This design was run with modified .lib files in place of the original ASAP7 PDK's. Gate delays, capacitances and power were changed (see the excerpt below), so these are not the results of the original ASAP7. The PDK's .lef, .gds and wire RC files are unchanged.

File: src/rtl/game_ctrl.sv
// Game sequencing controller for a paddle-and-ball game: owns lives, level and
// the game state, and turns button levels into paddle step and serve pulses.
module game_ctrl #(
    parameter int LIVES_INIT = 3,
    parameter int MOVE_DIV   = 50000,
    parameter int MISS_HOLD  = 25000000
) (
    input  logic       clk,
    input  logic       reset,
    input  logic       btn_start,
    input  logic       btn_pause,
    input  logic       btn_left,
    input  logic       btn_right,
    input  logic       ball_missed,
    input  logic       bricks_cleared,
    output logic       board_rst,
    output logic       board_pause,
    output logic       move_left,
    output logic       move_right,
    output logic       ball_launch,
    output logic [2:0] lives,
    output logic [3:0] level,
    output logic [2:0] state
);

    typedef enum logic [2:0] {
        S_IDLE   = 3'd0,
        S_SERVE  = 3'd1,
        S_PLAY   = 3'd2,
        S_PAUSED = 3'd3,
        S_MISS   = 3'd4,
        S_OVER   = 3'd5
    } state_t;

    localparam logic [19:0] MOVE_LAST  = 20'(MOVE_DIV - 1);
    localparam logic [25:0] MISS_LAST  = 26'(MISS_HOLD - 1);
    localparam logic [2:0]  LIVES_LOAD = 3'(LIVES_INIT);

    state_t      r_state;
    state_t      r_saved;
    logic        r_start_prev;
    logic        r_pause_prev;
    logic [2:0]  r_lives;
    logic [3:0]  r_level;
    logic [19:0] r_move_cnt;
    logic [25:0] r_miss_cnt;
    logic        r_board_rst;
    logic        r_board_pause;
    logic        r_ball_launch;
    logic        r_move_left;
    logic        r_move_right;

    logic w_start_edge;
    logic w_pause_edge;
    logic w_hold_active;
    logic w_tick;

    assign w_start_edge = btn_start & ~r_start_prev;
    assign w_pause_edge = btn_pause & ~r_pause_prev;
    assign w_tick       = (r_move_cnt == MOVE_LAST);

    // True when this edge keeps the paddle live in SERVE/PLAY without leaving
    // or re-entering SERVE; the move counter only advances (and ticks) then.
    assign w_hold_active = ((r_state == S_SERVE) && !w_pause_edge) ||
                           ((r_state == S_PLAY) && !ball_missed &&
                            !bricks_cleared && !w_pause_edge);

    always_ff @(posedge clk or posedge reset) begin
        if (reset) begin
            r_state       <= S_IDLE;
            r_saved       <= S_SERVE;
            r_start_prev  <= 1'b0;
            r_pause_prev  <= 1'b0;
            r_lives       <= 3'd0;
            r_level       <= 4'd0;
            r_move_cnt    <= 20'd0;
            r_miss_cnt    <= 26'd0;
            r_board_rst   <= 1'b0;
            r_board_pause <= 1'b1;
            r_ball_launch <= 1'b0;
            r_move_left   <= 1'b0;
            r_move_right  <= 1'b0;
        end else begin
            r_start_prev  <= btn_start;
            r_pause_prev  <= btn_pause;
            r_board_rst   <= 1'b0;
            r_ball_launch <= 1'b0;
            r_move_left   <= w_hold_active & w_tick & btn_left & ~btn_right;
            r_move_right  <= w_hold_active & w_tick & btn_right & ~btn_left;

            if (w_hold_active) begin
                r_move_cnt <= w_tick ? 20'd0 : r_move_cnt + 20'd1;
            end else begin
                r_move_cnt <= 20'd0;
            end

            case (r_state)
                S_IDLE, S_OVER: begin
                    if (w_start_edge) begin
                        r_state       <= S_SERVE;
                        r_lives       <= LIVES_LOAD;
                        r_level       <= 4'd1;
                        r_board_rst   <= 1'b1;
                        r_board_pause <= 1'b0;
                    end
                end

                S_SERVE: begin
                    if (w_pause_edge) begin
                        r_saved       <= S_SERVE;
                        r_state       <= S_PAUSED;
                        r_board_pause <= 1'b1;
                    end else if (w_start_edge) begin
                        r_state       <= S_PLAY;
                        r_ball_launch <= 1'b1;
                    end
                end

                S_PLAY: begin
                    // A cleared board beats a simultaneous miss: no life is lost.
                    if (bricks_cleared) begin
                        r_state     <= S_SERVE;
                        r_level     <= (r_level == 4'd15) ? r_level : r_level + 4'd1;
                        r_board_rst <= 1'b1;
                    end else if (ball_missed) begin
                        r_state       <= S_MISS;
                        r_lives       <= (r_lives == 3'd0) ? 3'd0 : r_lives - 3'd1;
                        r_miss_cnt    <= 26'd0;
                        r_board_pause <= 1'b1;
                    end else if (w_pause_edge) begin
                        r_saved       <= S_PLAY;
                        r_state       <= S_PAUSED;
                        r_board_pause <= 1'b1;
                    end
                end

                S_PAUSED: begin
                    if (w_pause_edge) begin
                        r_state       <= r_saved;
                        r_board_pause <= 1'b0;
                    end
                end

                S_MISS: begin
                    if (r_miss_cnt == MISS_LAST) begin
                        r_miss_cnt <= 26'd0;
                        if (r_lives == 3'd0) begin
                            r_state <= S_OVER;
                        end else begin
                            r_state       <= S_SERVE;
                            r_board_rst   <= 1'b1;
                            r_board_pause <= 1'b0;
                        end
                    end else begin
                        r_miss_cnt <= r_miss_cnt + 26'd1;
                    end
                end

                default: begin
                    r_state       <= S_IDLE;
                    r_board_pause <= 1'b1;
                end
            endcase
        end
    end

    assign board_rst   = r_board_rst;
    assign board_pause = r_board_pause;
    assign move_left   = r_move_left;
    assign move_right  = r_move_right;
    assign ball_launch = r_ball_launch;
    assign lives       = r_lives;
    assign level       = r_level;
    assign state       = r_state;

endmodule

File: config.mk
export PLATFORM = asap7
export DESIGN_NAME = game_ctrl
export DESIGN_NICKNAME = d
export VERILOG_FILES = /design/src/rtl/game_ctrl.sv
export SDC_FILE = /design/constraint.sdc
export NUM_CORES = 1
export LEC_CHECK = 0
export ABC_AREA = 1
export BUFFER_PORTS_ARGS = -buffer_cell BUFx2_ASAP7_75t_R
export CAP_MARGIN = 40
export CORE_UTILIZATION = 23
export CORNER = TC
export DETAILED_ROUTE_END_ITERATION = 8
export GPL_ROUTABILITY_DRIVEN = 0
export PLACE_DENSITY = 0.47
export REMOVE_ABC_BUFFERS = 1
export SYNTH_ARGS = -nofsm -noshare
export SYNTH_HDL_FRONTEND = slang
export SYNTH_SLANG_ARGS = --single-unit
export TC_NLDM_LIB_FILES = /design/modified/asap7sc7p5t_AO_RVT_TT_nldm_211120.lib /design/modified/asap7sc7p5t_INVBUF_RVT_TT_nldm_220122.lib /design/modified/asap7sc7p5t_OA_RVT_TT_nldm_211120.lib /design/modified/asap7sc7p5t_SIMPLE_RVT_TT_nldm_211120.lib /design/modified/asap7sc7p5t_SEQ_RVT_TT_nldm_220123.lib
export TNS_END_PERCENT = 100
File: constraint.sdc
# times in ps, capacitances in fF
create_clock -name clk -period 1300 [get_ports clk]
set_clock_uncertainty 20 [all_clocks]
set_input_delay 390 -clock clk [delete_from_list [all_inputs] [get_ports clk]]
set_output_delay 390 -clock clk [all_outputs]
set_load 1 [all_outputs]
File: asap7_excerpts/config.mk
# Some lines of asap7/config.mk
# A value set with ?= is a default, which the design's own settings replace.
export DONT_USE_CELLS          = *x1p*_ASAP7* *xp*_ASAP7*
export DONT_USE_CELLS          += SDF* ICG*
export IO_PLACER_H             ?= M4
export IO_PLACER_V             ?= M5
export PLACE_DENSITY ?= 0.60
export MIN_ROUTING_LAYER       ?= M2
export MIN_CLK_ROUTING_LAYER   ?= M4
export MAX_ROUTING_LAYER       ?= M7
File: asap7_excerpts/tech.lef
# Some lines of asap7/lef/asap7_tech_1x_201209.lef
LAYER M1
  TYPE ROUTING ;
  DIRECTION VERTICAL ;
  PITCH 0.036 ;
  WIDTH 0.018 ;
END M1
LAYER M2
  TYPE ROUTING ;
  DIRECTION HORIZONTAL ;
  WIDTH 0.018 ;
  PITCH 0.045 0.036 ;
END M2
LAYER M3
  TYPE ROUTING ;
  DIRECTION VERTICAL ;
  PITCH 0.036 ;
  WIDTH 0.018 ;
END M3
LAYER M4
  TYPE ROUTING ;
  DIRECTION HORIZONTAL ;
  PITCH 0.048 ;
  WIDTH 0.024 ;
END M4
LAYER M5
  TYPE ROUTING ;
  DIRECTION VERTICAL ;
  PITCH 0.048 ;
  WIDTH 0.024 ;
END M5
LAYER M6
  TYPE ROUTING ;
  DIRECTION HORIZONTAL ;
  PITCH 0.064 ;
  WIDTH 0.032 ;
END M6
LAYER M7
  TYPE ROUTING ;
  DIRECTION VERTICAL ;
  PITCH 0.064 ;
  WIDTH 0.032 ;
  TYPE ROUTING ;
  DIRECTION VERTICAL ;
END M7
# Some lines of asap7/lef/asap7sc7p5t_28_R_1x_220121a.lef
SITE asap7sc7p5t
  CLASS CORE ;
  SIZE 0.054 BY 0.270 ;
END asap7sc7p5t
File: asap7_excerpts/setRC.tcl
# Some lines of asap7/setRC.tcl
# Resistance in kohm and capacitance in fF, per um of wire. Final timing uses extracted values instead.
set_layer_rc -layer M2 -resistance 4.62311E-02 -capacitance 1.84542E-01
set_layer_rc -layer M3 -resistance 3.63251E-02 -capacitance 1.53955E-01
set_layer_rc -layer M4 -resistance 2.03083E-02 -capacitance 1.89434E-01
set_layer_rc -layer M5 -resistance 1.93005E-02 -capacitance 1.71593E-01
set_layer_rc -layer M6 -resistance 1.18619E-02 -capacitance 1.76146E-01
set_layer_rc -layer M7 -resistance 1.25311E-02 -capacitance 1.47030E-01
set_wire_rc -signal -resistance 3.23151E-02 -capacitance 1.73323E-01
set_wire_rc -clock -resistance 5.13971E-02 -capacitance 1.44549E-01
File: asap7_excerpts/modified/cells.lib
/* modified .lib (not the original values) */
/* An excerpt, not the whole library; the values are the modified ones that the flow read. It holds,
   for a selection of cell families, the type with the most total area after synthesis (run 1). Some
   cells of the worst setup path after synthesis (run 1) are included. Some of that path's arcs have
   their delay table, with only the index points near the path's slews and loads. The other tables
   are samples, cut to their first index points. All files have the units and conditions of the
   first. Other cells, attributes and tables are omitted. */
/* /design/modified/asap7sc7p5t_AO_RVT_TT_nldm_211120.lib (modified) */
library (asap7sc7p5t_AO_RVT_TT_nldm_211120) {
  delay_model : table_lookup;
  capacitive_load_unit (1,ff);
  leakage_power_unit : "1pW";
  time_unit : "1ps";
  voltage_unit : "1V";
  nom_voltage : 0.7;
  lu_table_template (delay_template_7x7_x1) {
    variable_1 : input_net_transition;
    variable_2 : total_output_net_capacitance;
  }
  cell (AO21x1_ASAP7_75t_R) {
    area : 0.08748;
    leakage_power () {
      value : 148.026;
    }
    pin (Y) {
      direction : output;
      function : "(A1 * A2) + (B)";
      max_capacitance : 46.08;
      timing () {
        related_pin : "A1";
        timing_sense : positive_unate;
        timing_type : combinational;
        cell_rise (delay_template_7x7_x1) {
          index_1 ("5, 10, 20");
          index_2 ("0.72, 1.44, 2.88");
          values ( \
            "22.3819, 26.7749, 34.7574", \
            "23.8691, 28.26, 36.2352", \
            "26.6009, 30.9964, 38.9879" \
          );
        }
      }
    }
    pin (A1) {
      direction : input;
      capacitance : 0.789555;
      rise_capacitance : 0.789555;
      fall_capacitance : 0.77742;
    }
    pin (A2) {
      direction : input;
      capacitance : 0.809428;
      rise_capacitance : 0.809428;
      fall_capacitance : 0.808846;
    }
    pin (B) {
      direction : input;
      capacitance : 0.810447;
      rise_capacitance : 0.801604;
      fall_capacitance : 0.810447;
    }
  }
}
/* /design/modified/asap7sc7p5t_INVBUF_RVT_TT_nldm_220122.lib (modified) */
library (asap7sc7p5t_INVBUF_RVT_TT_nldm_211120) {
  lu_table_template (delay_template_7x7_x1) {
    variable_1 : input_net_transition;
    variable_2 : total_output_net_capacitance;
  }
  cell (BUFx6f_ASAP7_75t_R) {
    area : 0.1458;
    leakage_power () {
      value : 417.457;
    }
    pin (Y) {
      direction : output;
      function : "A";
      max_capacitance : 184.32;
      timing () {
        related_pin : "A";
        timing_sense : positive_unate;
        timing_type : combinational;
        cell_fall (delay_template_7x7_x1) {
          index_1 ("10, 20, 40");
          index_2 ("11.52, 23.04");
          values ( \
            "31.0517, 39.8569", \
            "35.6932, 44.4774", \
            "43.8863, 52.7426" \
          );
        }
      }
    }
    pin (A) {
      direction : input;
      capacitance : 1.69605;
      rise_capacitance : 1.69438;
      fall_capacitance : 1.69605;
    }
  }
  cell (INVx1_ASAP7_75t_R) {
    area : 0.04374;
    leakage_power () {
      value : 31.7185;
    }
    pin (Y) {
      direction : output;
      function : "!A";
      max_capacitance : 46.08;
      timing () {
        related_pin : "A";
        timing_sense : negative_unate;
        timing_type : combinational;
        cell_rise (delay_template_7x7_x1) {
          index_1 ("10, 20, 40");
          index_2 ("1.44, 2.88");
          values ( \
            "23.6964, 35.3183", \
            "31.1479, 43.1758", \
            "42.2251, 57.6016" \
          );
        }
      }
    }
    pin (A) {
      direction : input;
      capacitance : 0.756312;
      rise_capacitance : 0.756312;
      fall_capacitance : 0.755969;
    }
  }
}
/* /design/modified/asap7sc7p5t_OA_RVT_TT_nldm_211120.lib (modified) */
library (asap7sc7p5t_OA_RVT_TT_nldm_211120) {
  lu_table_template (delay_template_7x7_x1) {
    variable_1 : input_net_transition;
    variable_2 : total_output_net_capacitance;
  }
  cell (OA21x2_ASAP7_75t_R) {
    area : 0.10206;
    leakage_power () {
      value : 129.81;
    }
    pin (Y) {
      direction : output;
      function : "(A1 * B) + (A2 * B)";
      max_capacitance : 92.16;
      timing () {
        related_pin : "A1";
        timing_sense : positive_unate;
        timing_type : combinational;
        cell_rise (delay_template_7x7_x1) {
          index_1 ("5, 10, 20");
          index_2 ("1.44, 2.88");
          values ( \
            "41.6491, 48.9311", \
            "44.6522, 51.9293", \
            "51.1885, 58.3552" \
          );
        }
      }
    }
    pin (A1) {
      direction : input;
      capacitance : 0.599059;
      rise_capacitance : 0.590917;
      fall_capacitance : 0.599059;
    }
    pin (A2) {
      direction : input;
      capacitance : 0.631682;
      rise_capacitance : 0.630638;
      fall_capacitance : 0.631682;
    }
    pin (B) {
      direction : input;
      capacitance : 0.618466;
      rise_capacitance : 0.618466;
      fall_capacitance : 0.61032;
    }
  }
}
/* /design/modified/asap7sc7p5t_SIMPLE_RVT_TT_nldm_211120.lib (modified) */
library (asap7sc7p5t_SIMPLE_RVT_TT_nldm_211120) {
  lu_table_template (delay_template_7x7_x1) {
    variable_1 : input_net_transition;
    variable_2 : total_output_net_capacitance;
  }
  power_lut_template (power_template_7x7_x1) {
    variable_1 : input_transition_time;
    variable_2 : total_output_net_capacitance;
  }
  cell (AND2x2_ASAP7_75t_R) {
    area : 0.08748;
    pin (Y) {
      direction : output;
      function : "(A * B)";
      max_capacitance : 92.16;
      timing () {
        related_pin : "B";
        timing_sense : positive_unate;
        timing_type : combinational;
        cell_fall (delay_template_7x7_x1) {
          index_1 ("5, 10");
          index_2 ("2.88, 5.76");
          values ( \
            "28.5117, 35.346", \
            "30.7143, 37.5448" \
          );
        }
      }
    }
    pin (A) {
      direction : input;
      capacitance : 0.449493;
      rise_capacitance : 0.449493;
      fall_capacitance : 0.437196;
    }
    pin (B) {
      direction : input;
      capacitance : 0.489479;
      rise_capacitance : 0.489203;
      fall_capacitance : 0.489479;
    }
  }
  cell (AND3x1_ASAP7_75t_R) {
    area : 0.08748;
    leakage_power () {
      value : 68.5168;
    }
    pin (Y) {
      direction : output;
      function : "(A * B * C)";
      max_capacitance : 46.08;
      internal_power () {
        related_pin : "C";
        rise_power (power_template_7x7_x1) {
          index_1 ("5, 10");
          index_2 ("0.72, 1.44, 2.88");
          values ( \
            "0.0759583, 0.0792718, 0.0828331", \
            "0.0734605, 0.0766221, 0.0802048" \
          );
        }
      }
    }
    pin (A) {
      direction : input;
      capacitance : 0.548472;
      rise_capacitance : 0.547865;
      fall_capacitance : 0.548472;
    }
    pin (B) {
      direction : input;
      capacitance : 0.514304;
      rise_capacitance : 0.514304;
      fall_capacitance : 0.503224;
    }
    pin (C) {
      direction : input;
      capacitance : 0.51363;
      rise_capacitance : 0.51363;
      fall_capacitance : 0.501528;
    }
  }
  cell (NAND2x1_ASAP7_75t_R) {
    area : 0.08748;
    leakage_power () {
      value : 102.184;
    }
    pin (Y) {
      direction : output;
      function : "(!A) + (!B)";
      max_capacitance : 46.08;
      timing () {
        related_pin : "A";
        timing_sense : negative_unate;
        timing_type : combinational;
        cell_rise (delay_template_7x7_x1) {
          index_1 ("5, 10, 20");
          index_2 ("0.72, 1.44");
          values ( \
            "16.3958, 21.0793", \
            "19.1061, 23.9433", \
            "24.8861, 29.6321" \
          );
        }
      }
    }
    pin (A) {
      direction : input;
      capacitance : 1.11891;
      rise_capacitance : 1.11891;
      fall_capacitance : 1.07799;
    }
    pin (B) {
      direction : input;
      capacitance : 1.11907;
      rise_capacitance : 1.11739;
      fall_capacitance : 1.11907;
    }
  }
  cell (NOR2x1_ASAP7_75t_R) {
    area : 0.08748;
    leakage_power () {
      value : 58.2646;
    }
    pin (Y) {
      direction : output;
      function : "(!A * !B)";
      max_capacitance : 46.08;
      internal_power () {
        related_pin : "B";
        rise_power (power_template_7x7_x1) {
          index_1 ("5, 10");
          index_2 ("0.72, 1.44, 2.88");
          values ( \
            "0.273697, 0.279061, 0.282916", \
            "0.26502, 0.273274, 0.275563" \
          );
        }
      }
    }
    pin (A) {
      direction : input;
      capacitance : 1.4019;
      rise_capacitance : 1.34924;
      fall_capacitance : 1.4019;
    }
    pin (B) {
      direction : input;
      capacitance : 1.42405;
      rise_capacitance : 1.42405;
      fall_capacitance : 1.42059;
    }
  }
  cell (NOR2x2_ASAP7_75t_R) {
    area : 0.1458;
    pin (Y) {
      direction : output;
      function : "(!A * !B)";
      max_capacitance : 92.16;
      timing () {
        related_pin : "B";
        timing_sense : negative_unate;
        timing_type : combinational;
        cell_fall (delay_template_7x7_x1) {
          index_1 ("20, 40, 80");
          index_2 ("2.88, 5.76");
          values ( \
            "16.4395, 22.0183", \
            "21.7157, 28.9771", \
            "28.7587, 38.8122" \
          );
        }
      }
    }
    pin (A) {
      direction : input;
      capacitance : 2.70311;
      rise_capacitance : 2.6077;
      fall_capacitance : 2.70311;
    }
    pin (B) {
      direction : input;
      capacitance : 2.87116;
      rise_capacitance : 2.87116;
      fall_capacitance : 2.86093;
    }
  }
  cell (OR3x1_ASAP7_75t_R) {
    area : 0.08748;
    leakage_power () {
      value : 74.0899;
    }
    pin (Y) {
      direction : output;
      function : "(A) + (B) + (C)";
      max_capacitance : 46.08;
    }
    pin (A) {
      direction : input;
      capacitance : 0.839943;
      rise_capacitance : 0.839943;
      fall_capacitance : 0.836965;
    }
    pin (B) {
      direction : input;
      capacitance : 0.785348;
      rise_capacitance : 0.769275;
      fall_capacitance : 0.785348;
    }
    pin (C) {
      direction : input;
      capacitance : 0.785754;
      rise_capacitance : 0.768182;
      fall_capacitance : 0.785754;
    }
  }
  cell (OR4x1_ASAP7_75t_R) {
    area : 0.10206;
    pin (Y) {
      direction : output;
      function : "(A) + (B) + (C) + (D)";
      max_capacitance : 46.08;
      timing () {
        related_pin : "C";
        timing_sense : positive_unate;
        timing_type : combinational;
        cell_fall (delay_template_7x7_x1) {
          index_1 ("20, 40");
          index_2 ("2.88, 5.76");
          values ( \
            "52.7016, 64.4095", \
            "56.7662, 68.4507" \
          );
        }
      }
    }
    pin (A) {
      direction : input;
      capacitance : 0.846568;
      rise_capacitance : 0.846568;
      fall_capacitance : 0.841347;
    }
    pin (B) {
      direction : input;
      capacitance : 0.783634;
      rise_capacitance : 0.768325;
      fall_capacitance : 0.783634;
    }
    pin (C) {
      direction : input;
      capacitance : 0.777843;
      rise_capacitance : 0.762581;
      fall_capacitance : 0.777843;
    }
    pin (D) {
      direction : input;
      capacitance : 0.805469;
      rise_capacitance : 0.787805;
      fall_capacitance : 0.805469;
    }
  }
  cell (TIEHIx1_ASAP7_75t_R) {
    area : 0.04374;
    leakage_power () {
      value : 0.824223;
    }
    pin (H) {
      direction : output;
      function : "1";
    }
  }
  cell (XOR2x2_ASAP7_75t_R) {
    area : 0.16038;
    leakage_power () {
      value : 193.829;
    }
    pin (Y) {
      direction : output;
      function : "(A * !B) + (!A * B)";
      max_capacitance : 92.16;
      timing () {
        related_pin : "A";
        timing_sense : positive_unate;
        timing_type : combinational;
        when : "!B";
        cell_rise (delay_template_7x7_x1) {
          index_1 ("5, 10, 20");
          index_2 ("1.44, 2.88, 5.76");
          values ( \
            "45.4667, 53.1777, 66.393", \
            "47.8477, 55.5534, 68.7685", \
            "52.2626, 59.9323, 73.1013" \
          );
        }
      }
    }
    pin (A) {
      direction : input;
      capacitance : 1.14184;
      rise_capacitance : 1.04054;
      fall_capacitance : 1.14184;
    }
    pin (B) {
      direction : input;
      capacitance : 1.20532;
      rise_capacitance : 1.20532;
      fall_capacitance : 1.19578;
    }
  }
}
/* /design/modified/asap7sc7p5t_SEQ_RVT_TT_nldm_220123.lib (modified) */
library (asap7sc7p5t_SEQ_RVT_TT_nldm_220123) {
  lu_table_template (delay_template_7x7) {
    variable_1 : input_net_transition;
    variable_2 : total_output_net_capacitance;
  }
  power_lut_template (passive_power_template_7x1) {
    variable_1 : input_transition_time;
  }
  cell (DFFASRHQNx1_ASAP7_75t_R) {
    area : 0.37908;
    leakage_power () {
      value : 317.411;
    }
    pin (QN) {
      direction : output;
      function : "IQN";
      max_capacitance : 46.08;
      timing () {
        related_pin : "CLK";
        timing_sense : non_unate;
        timing_type : rising_edge;
        cell_rise (delay_template_7x7) {
          index_1 ("5, 10, 20");
          index_2 ("0.72, 1.44");
          values ( \
            "88.7248, 97.6976", \
            "91.7085, 100.678", \
            "97.5134, 106.513" \
          );
        }
      }
    }
    pin (CLK) {
      direction : input;
      capacitance : 0.601769;
      rise_capacitance : 0.601769;
      fall_capacitance : 0.599425;
      internal_power () {
        when : "(!D * !RESETN * !SETN * !QN)";
        rise_power (passive_power_template_7x1) {
          index_1 ("5, 10, 20");
          values ( \
            "0.288375, 0.285237, 0.279966" \
          );
        }
      }
    }
    pin (D) {
      direction : input;
      capacitance : 0.730183;
      rise_capacitance : 0.730183;
      fall_capacitance : 0.726382;
    }
    pin (RESETN) {
      direction : input;
      capacitance : 0.961727;
      rise_capacitance : 0.961727;
      fall_capacitance : 0.958521;
    }
    pin (SETN) {
      direction : input;
      capacitance : 1.40329;
      rise_capacitance : 1.40041;
      fall_capacitance : 1.40329;
    }
    ff (IQN,IQNN) {
      clear : "!SETN";
      clocked_on : "CLK";
      next_state : "!D";
      preset : "!RESETN";
    }
  }
}
(results with the modified .lib)
* After elaboration in Yosys (flattened, before gate mapping)
Index checks and enable logic that the tools add are counted.
Cells by class: add/sub/neg operators 4, $mul 0, div/mod/pow operators 0, magnitude comparators 0, equality and inequality tests 21, shifts and indexed selects 0, muxes and demuxes 45, bitwise gates (word level) 11, reduce and logical (&&, ||, !) cells 20
Operator list (number):
- 2-to-1 mux 26 bit | 3
- one-hot mux 26 bit (2 select lines) | 1
- 2-to-1 mux 3 bit | 17
- 2-to-1 mux 20 bit | 2
- adder 26 x 1 -> 26 bit (second input constant) | 1
- equality test 26 x 25 -> 1 bit (second input constant) | 1
- != test 2 bit (second input constant) | 11
- adder 20 x 1 -> 20 bit (second input constant) | 1
- equality test 20 x 16 -> 1 bit (second input constant) | 1
- one-hot mux 3 bit (5 select lines) | 1
- AND reduction 5 bit | 3
- 2-to-1 mux 1 bit | 13
- 2-to-1 mux 4 bit | 3
- one-hot mux 3 bit (2 select lines) | 2
- one-hot mux 4 bit (2 select lines) | 1
- AND reduction 4 bit | 2
- AND 1 bit | 7
- equality test 3 x 2 -> 1 bit (second input constant) | 2
- equality test 3 bit (second input constant) | 2
- logical NOT 3 bit | 2
- nonzero test 2 bit | 3
- one-hot mux 1 bit (5 select lines) | 1
- adder 4 x 1 -> 4 bit (second input constant) | 1
- equality test 4 bit (second input constant) | 1
- other kinds (11) | 19
Word-level totals: flip-flop bits (word level) 66, bits in latches 0, memory bits (writable) 0, bits in read-only memories 0, input bits 8, output and inout bits 15, word-level logic and storage cells 114, memories kept 0

* Logic depth before layout (Yosys ltp)
Gate-level depths: netlist (run 1).
depth after elaboration 8, depth in mapped cells 9

* Worst setup path before layout (run 1)
Ideal clock, no wire load.
path kind in2reg, from input btn_pause, to register r_move_right (netlist: move_right), data arrival time 658.4 ps, setup slack 572.8 ps, stages on the path 7, buffers on the path 1, cell sequence AND2x2 > INVx1 > AND3x1 > NOR2x2 > BUFx6f > OR4x1 > NOR2x1
Between the ends: word-level cells in the longest chain between the ends 7, elaborated cells on any way between the ends 8, those cells by class bitwise: 4; reduce/logical: 4
RTL lines:
- from (decl) | line 11 | input logic btn_pause,
- AND 1 bit * | line 59 | assign w_pause_edge = btn_pause & ~r_pause_prev;
- logical NOT 1 bit * | line 64, 66
- logical AND 1 bit, on equally long branches | line 64, 66
- logical OR 1 bit * | line 64 | assign w_hold_active = ((r_state == S_SERVE) && !w_pause_edge) ||
- AND 1 bit * (3 in series) | line 89 | r_move_right <= w_hold_active & w_tick & btn_right & ~btn_left;
- to (signal assigned) | line 89
- to (decl) | line 51 | logic r_move_right;
Every way passes the cells marked *; elsewhere a longest branch is shown, timed or not. A chain may end at the register's enable or synchronous reset.

* Worst setup path in the final report (run 1)
from register r_state[2] (netlist: state[2]), to output state[2]
RTL lines:
- from (decl) | line 39 | state_t r_state;
- from (signal assigned) | line 139 | r_state <= r_saved;
- to (decl) | line 23 | output logic [2:0] state
No word-level cell between the ends.

* Use of the excerpt's cells after synthesis (run 1)
Instances and area:
- DFFASRHQNx1 | number 65, area of all instances 24.640 um2
- NOR2x1 | number 77, area of all instances 6.736 um2
- AND3x1 | number 36, area of all instances 3.149 um2
- INVx1 | number 67, area of all instances 2.931 um2
- AO21x1 | number 33, area of all instances 2.887 um2
- AND2x2 | number 28, area of all instances 2.449 um2
- NAND2x1 | number 23, area of all instances 2.012 um2
- OR3x1 | number 18, area of all instances 1.575 um2
- XOR2x2 | number 7, area of all instances 1.123 um2
- OA21x2 | number 8, area of all instances 0.816 um2
- OR4x1 | number 8, area of all instances 0.816 um2
- NOR2x2 | number 5, area of all instances 0.729 um2
- BUFx6f | number 4, area of all instances 0.583 um2
- TIEHIx1 | number 1, area of all instances 0.044 um2
- types not in the excerpt (26) | number 82, area of all instances 10.264 um2
- total | number 462, area of all instances 60.755 um2

* Worst setup path after synthesis (run 1), arc by arc
Ideal clock, no wire load.
Launch: path kind in2reg, input arrival 390.0 ps
Arcs:
- AND2x2 | timing arc B -> Y, edges fall -> fall, input transition 0.0 ps, load capacitance 3.38 fF, cell delay 27.5 ps, arrival at the output 417.5 ps
- INVx1 | timing arc A -> Y, edges fall -> rise, input transition 21.5 ps, load capacitance 2.76 fF, cell delay 43.2 ps, arrival at the output 460.7 ps
- AND3x1 | timing arc B -> Y, edges rise -> rise, input transition 58.1 ps, load capacitance 3.71 fF, cell delay 60.4 ps, arrival at the output 521.1 ps
- NOR2x2 | timing arc B -> Y, edges rise -> fall, input transition 49.8 ps, load capacitance 3.85 fF, cell delay 26.1 ps, arrival at the output 547.2 ps
- BUFx6f | timing arc A -> Y, edges fall -> fall, input transition 27.7 ps, load capacitance 12.58 fF, cell delay 39.7 ps, arrival at the output 586.9 ps
- OR4x1 | timing arc C -> Y, edges fall -> fall, input transition 25.3 ps, load capacitance 3.26 fF, cell delay 55.3 ps, arrival at the output 642.2 ps
- NOR2x1 | timing arc B -> Y, edges fall -> rise, input transition 34.3 ps, load capacitance 0.73 fF, cell delay 16.2 ps, arrival at the output 658.4 ps
At the end point: data arrival time 658.4 ps, required time 1231.2 ps, setup slack 572.8 ps

(results with the modified .lib)
==> impl_metrics.toml, run 1 <==
[run_status]
status = "finished, final reports clean"

[timing]
rsz0062_at_grt = "false"
slew_violations = 0
hold_viol = 0
hold_ws_ps = 85.3
max_freq_mhz = 1290
setup_violations = 0
max_slew.worst_pin.slew_ps = 217
setup_tns_ps = 0
finalCriticalPeriod_ps = 777
fin_crit_sh_pct = 59.8
relSlewSlack_pct = 32.1

[power_and_ir_drop]
p_per_area_mw_per_mm2 = 3410
share_seq_of_total_power_pct = 31.7
pwr-share-clk_pct = 20.4
power_leakage_uw = 0.0431
internal_power_uw = 119
combPwrFrac_pct = 47.9
swShare_pct = 49.9
irDropWorstVdd_v = 0.000993
switching_power_uw = 119
p_total_uw = 237

[place]
io_buffers = 22
dp_cells = 660
dp_hpwl_um = 845

[critical_path]
worstSetupStartpointType = "register"
rrSetupSlack_ps = 654
max_stage_delay_ps = 162
crit_slowest_cell = "DFFASRHQNx1"
crit_type = "register to output port"
r2r_start = "state[2]"
timing.rr.end = "state[1]"
r2r_cells = 9
crit_required_ps = 890
crit_arrival_ps = 367
crit_chain = "INVx5, BUFx2"
crit_fanout = 7
endpoint_kind = "output port"

[detailed_routing]
ant_nets = 0
drc = 0
drt_iter0_drc = 74
drt-pass1-iter-count = 3
finalWirelength_um = 1150
viasPerCell = 6.11
wl_per_cell_um = 1.70
vias = 4128

[cts]
clock_path_buffers = 2
cts_setup_buffers = 0
clock_sinks = 65
cts_hold_buf = 0
cts_root_buf = "BUFx4"
cts_tree = "built"
cts-buffers-inserted = 9
clk_latency_ps = 96
clk_pin_slew_worst_paths_ps = 39
h-tree-depth = 3
ctsResizeCount = 0

[yosys]
synth_top_area_share_pct = 40.6
yosys.area_share.adder_pct = 0
synthArstFlopShare_pct = 100
synth_common_cells = "77 x NOR2x1, 67 x INVx1, 65 x DFFASRHQNx1"
syn_area_per_cell_um2 = 0.132
yosys_warnings = 1
synth_area_leaders = "DFFASRHQNx1 41%, NOR2x1 11%, AND3x1 5.2%"
synth_cell_type_count = 40
seq_area_frac_synth_pct = 40.6
synth_most_common_cell = "NOR2x1"
syn-cell-area_um2 = 60.8
synth_compound_area_share_pct = 14.4
ys_ff_latch = 65
synth_cells = 462
ys.flop_type = "DFFASRHQNx1"
synth_comb_area_leader = "simple AND/OR/NAND/NOR gates"
synth_xor_area_share_pct = 2.11
synthSimpleGateAreaFrac_pct = 35.2
synth_top_cell_by_area = "DFFASRHQNx1"

[floorplan]
core-area_um2 = 258
start_util_pct = 23.5
num_io_pins = 23
die-area_um2 = 333
rows = 59
die_h_um = 18.3
die_w_um = 18.3

[worst_hold_path]
min_to = "level[3]"
hold_start = "level[3]"
holdPathStages = 1
hold_class = "register to register"

[global_route]
grt_pass1_vias = 3946
grtUsageTotal_pct = 4.28
grt_max_degree = 66
grt_pass1_wl_um = 1910
grt.overflow.total = 0

[cells_and_area]
diodes = 0
multi_input_area_um2 = 31.4
finalNonFillerCells = 676
seqCellArea_um2 = 24.6
num-fill-cells = 1197
final_nets = 561
layout-drive-gt1-share_pct = 21.1
synthToLayoutAreaGrowth_pct = 14.8

[run]
drv_cap = 0
worst max-delay path, delay by kind of cell, from the launching register on:
kind | cells | cell delay [ps]
buffers and inverters | 2 | 110
flip-flops | 1 | 162
cells in the final DEF, fill, tap and decap left out, drive strengths merged, types with 2 or more instances in the layout:
cell / count
AND5: 2
OR4: 8
INV: 80
AND4: 7
OR3: 18
DFFASRHQN: 65
OAI21: 3
AO21: 33
NOR2: 82
OR2: 8
AO22: 5
AND3: 40
AND2: 29
OA21: 8
AO31: 5
AO32: 3
TIEHI: 65
NAND3: 2
BUF: 36
OAI22: 2
NAND2: 24
NOR3: 6
XOR2: 7
AOI21: 18
layer usage:
layer,routed length [um],global-route usage (%),vias to the layer above
M6,0,0,0
M1,-,-,1620
M4,59,1.44,25
M2,491,9.94,2340
M7,0,0,-
M5,25,1.07,0
M3,575,8.47,143
final cells by class:
class	instances	share of cell area, %
tap	118	4.94
sequential	65	35.3
inverter	75	5.21
tie	65	4.08
clock buffer	11	1.86
multi-input combinational	312	45.1
clock inverter	5	0.648
timing repair buffer	25	2.84
worst max-delay path by stage:
stage / startpoint / endpoint / slack, ps / cells past startpoint
3_3_place_gp: btn_pause / r_move_cnt[9] / 482 / 8
2_1_floorplan: reset / board_pause / 114 / 1
6_report: state[2] / state[2] / 523 / 2
3_5_place_dp: btn_pause / r_move_cnt[9] / 475 / 8
5_1_grt: state[2] / state[2] / 510 / 2
4_1_cts: state[2] / state[2] / 519 / 2
through the flow:
step                      cell area [um^2]  setup WS [ps]  utilization, %
after floorplan                       62.5            114               -
after global placement                67.7            482            26.2
after detailed placement              68.0            475            26.3
after CTS                             69.7            519            27.0
after global routing                  69.7            510            27.0
final                                 69.7            523            27.0
registers in the layout, indices dropped and copies added, names as in the netlist:
| register | flops |
|---|---|
| move_left | 1 |
| ball_launch | 1 |
| lives | 3 |
| r_pause_prev | 1 |
| move_right | 1 |
| board_rst | 1 |
| r_saved | 2 |
| r_move_cnt | 20 |
| board_pause | 1 |
| level | 4 |
| r_start_prev | 1 |
| r_miss_cnt | 26 |
| state | 3 |
power by group through the flow:
stage | combinational [uW] | clock [uW] | sequential [uW]
finish | 114 | 48.4 | 75.4
global route | 120 | 51.5 | 76.3
CTS | 114 | 49.5 | 75.5
detailed placement | 114 | 0 | 77.0
global placement | 113 | 0 | 77.0
floorplan | 97.3 | 0 | 75.9
cell families after synthesis:
logic type | Yosys count
flip-flops | 65
AND/OR/NAND/NOR | 226
AO/OA/AOI/OAI | 78
buffers and inverters | 84
other | 1
XOR/XNOR | 8
Power figures use the tool's default switching activity.
==> inputs of run 2 (changes only) <==
Settings changed: ABC_AREA 1 to 0, PLACE_DENSITY 0.47 to 0.49.
Clock period 1300 ps to 630 ps, I/O delays scaled along.
(results with the modified .lib)
==> run 2 against run 1 <==
  * Via count shrank 10%
  * Area after synthesis is 13% lower
  * Utilization is 0.60 points higher
  * Critical path depth increased by 1
  * Setup slack got worse by 480 ps
  * Sequential power rose by 95%
  * Wire length is 8.9% lower
  * Synthesized cell count is 19% lower
  * Die area decreased by 12%
  * Largest cell class is now registers
==> impl_metrics.toml, run 2 <==
[global_route]
grt.overflow.total = 0
grtUsageTotal_pct = 4.44
grt_max_degree = 41
grt_pass1_vias = 3377
grt_pass1_wl_um = 1700

[detailed_routing]
ant_nets = 0
vias = 3697
drc = 0
wl_m3_um = 547
m2_length_um = 435
viasPerCell = 6.30
drt_iter0_drc = 51
m4RoutedLength_um = 52
finalWirelength_um = 1050
wl_per_cell_um = 1.79
routed.top_layer = "M5"
drt-pass1-iter-count = 4

[place]
dp_cells = 571
place_area_um2 = 60.4
io_buffers = 22
dp_hpwl_um = 763

[cells_and_area]
synthToLayoutAreaGrowth_pct = 17.4
layout_common_cells = "65 x DFFASRHQNx1, 65 x TIEHIx1, 43 x INVx1"
final_nets = 480
regMostFlops = "r_miss_cnt"
num-fill-cells = 1035
utilization_pct = 27.6
finalNonFillerCells = 587
layout-drive-gt1-share_pct = 22.9
largest_register_ffs = 26
diodes = 0
fin_area_um2 = 62.0

[timing]
rsz0062_at_grt = "false"
max_slew.worst_pin.slew_ps = 200
finalCriticalPeriod_ps = 582
hold_ws_ps = 64.5
setup_violations = 0
slew_violations = 0
fin_crit_sh_pct = 92.4
max_freq_mhz = 1720
hold_viol = 0
relSlewSlack_pct = 37.5

[yosys]
syn-cell-area_um2 = 52.8
synth_area_leaders = "DFFASRHQNx1 47%, AND3x1 6.0%, OR3x1 5.1%"
synth_top_area_share_pct = 46.6
ys.flop_type = "DFFASRHQNx1"
synth_most_common_cell = "DFFASRHQNx1"
synth_cell_type_count = 37
synth_common_cells = "65 x DFFASRHQNx1, 44 x INVx1, 36 x AND3x1"
synth_cells = 374
synth_top_cell_by_area = "DFFASRHQNx1"
synthArstFlopShare_pct = 100
seq_area_frac_synth_pct = 46.6
syn_area_per_cell_um2 = 0.141
yosys_warnings = 1
ys_ff_latch = 65

[cts]
cts-buffers-inserted = 9
h-tree-depth = 3
clk_latency_ps = 95
cts_root_buf = "BUFx4"
cts_setup_buffers = 0
cts_hold_buf = 0
clk_pin_slew_worst_paths_ps = 36
clock_sinks = 65
ctsResizeCount = 0
cts_tree = "built"
clock_path_buffers = 2

[critical_path]
r2r_start = "state[2]"
worstSetupStartpointType = "register"
crit_required_ps = 421
rrSetupSlack_ps = 60
endpoint_kind = "output port"
r2r_cells = 6
crit_fanout = 6
crit_arrival_ps = 373
crit_type = "register to output port"
timing.rr.end = "state[0]"

[power_and_ir_drop]
irDropWorstVdd_v = 0.00151
p_per_area_mw_per_mm2 = 6800
power_leakage_uw = 0.0392
p_total_uw = 422

[floorplan]
num_io_pins = 23
core-area_um2 = 225
die-area_um2 = 294
die_w_um = 17.2
die_h_um = 17.2
start_util_pct = 23.5
rows = 55

[worst_hold_path]
hold_class = "input port to register"
min_to = "r_pause_prev"
holdPathStages = 1
hold_start = "btn_pause"

[run_status]
status = "finished, final reports clean"

[run]
drv_cap = 0
-- run 2: layer usage --
metal	GRT usage [%]	up-vias
M5	0.936	0
M3	9.13	122
M7	0	-
M1	-	1426
M4	1.71	30
M2	9.80	2119
M6	0	0
-- run 2: kinds of logic after synthesis --
kind of cell | count (synthesis) | share of synthesized area [%]
simple gates | 164 | 28.8
xor+xnor | 5 | 1.55
other cells | 1 | 0.0828
buf+inv | 60 | 6.84
flops | 65 | 46.6
compound gates | 79 | 16.1
-- run 2: cell type report --
type	count	area (um^2)	area share [%]
clock buffer	10	1.09	1.76
clock inverter	6	0.510	0.823
inverter	47	2.29	3.69
multi-input combinational	248	24.5	39.6
sequential	65	24.6	39.7
tap	110	3.21	5.17
tie	65	2.84	4.59
timing repair buffer	36	2.89	4.66
-- run 2: worst max-delay path: stages, from the launching register on --
cell	delay, ps
DFFASRHQNx1	160
INVx2	48
BUFx3	43
BUFx2	29
-- run 2: how the worst max path moves through the flow --
stage	start	endpoint	depth (start not counted)
floorplan	reset	board_pause	1
global placement	bricks_cleared	state[0]	7
detailed placement	bricks_cleared	state[0]	7
CTS	state[2]	state[2]	3
global route	state[2]	state[2]	3
finish	state[2]	state[2]	3
-- run 2: metrics by stage --
step,TNS [ps],setup WS (ps)
final,0,47.6
after global routing,0,32.7
after CTS,0,42.1
after detailed placement,0,24.7
after global placement,0,28.5
after floorplan,-3896,-355
-- run 2: power by group --
part | switching [uW] | internal, uW
Clock | 60.1 | 33.7
Sequential | 25.7 | 121
Combinational | 111 | 69.7
Total | 197 | 225
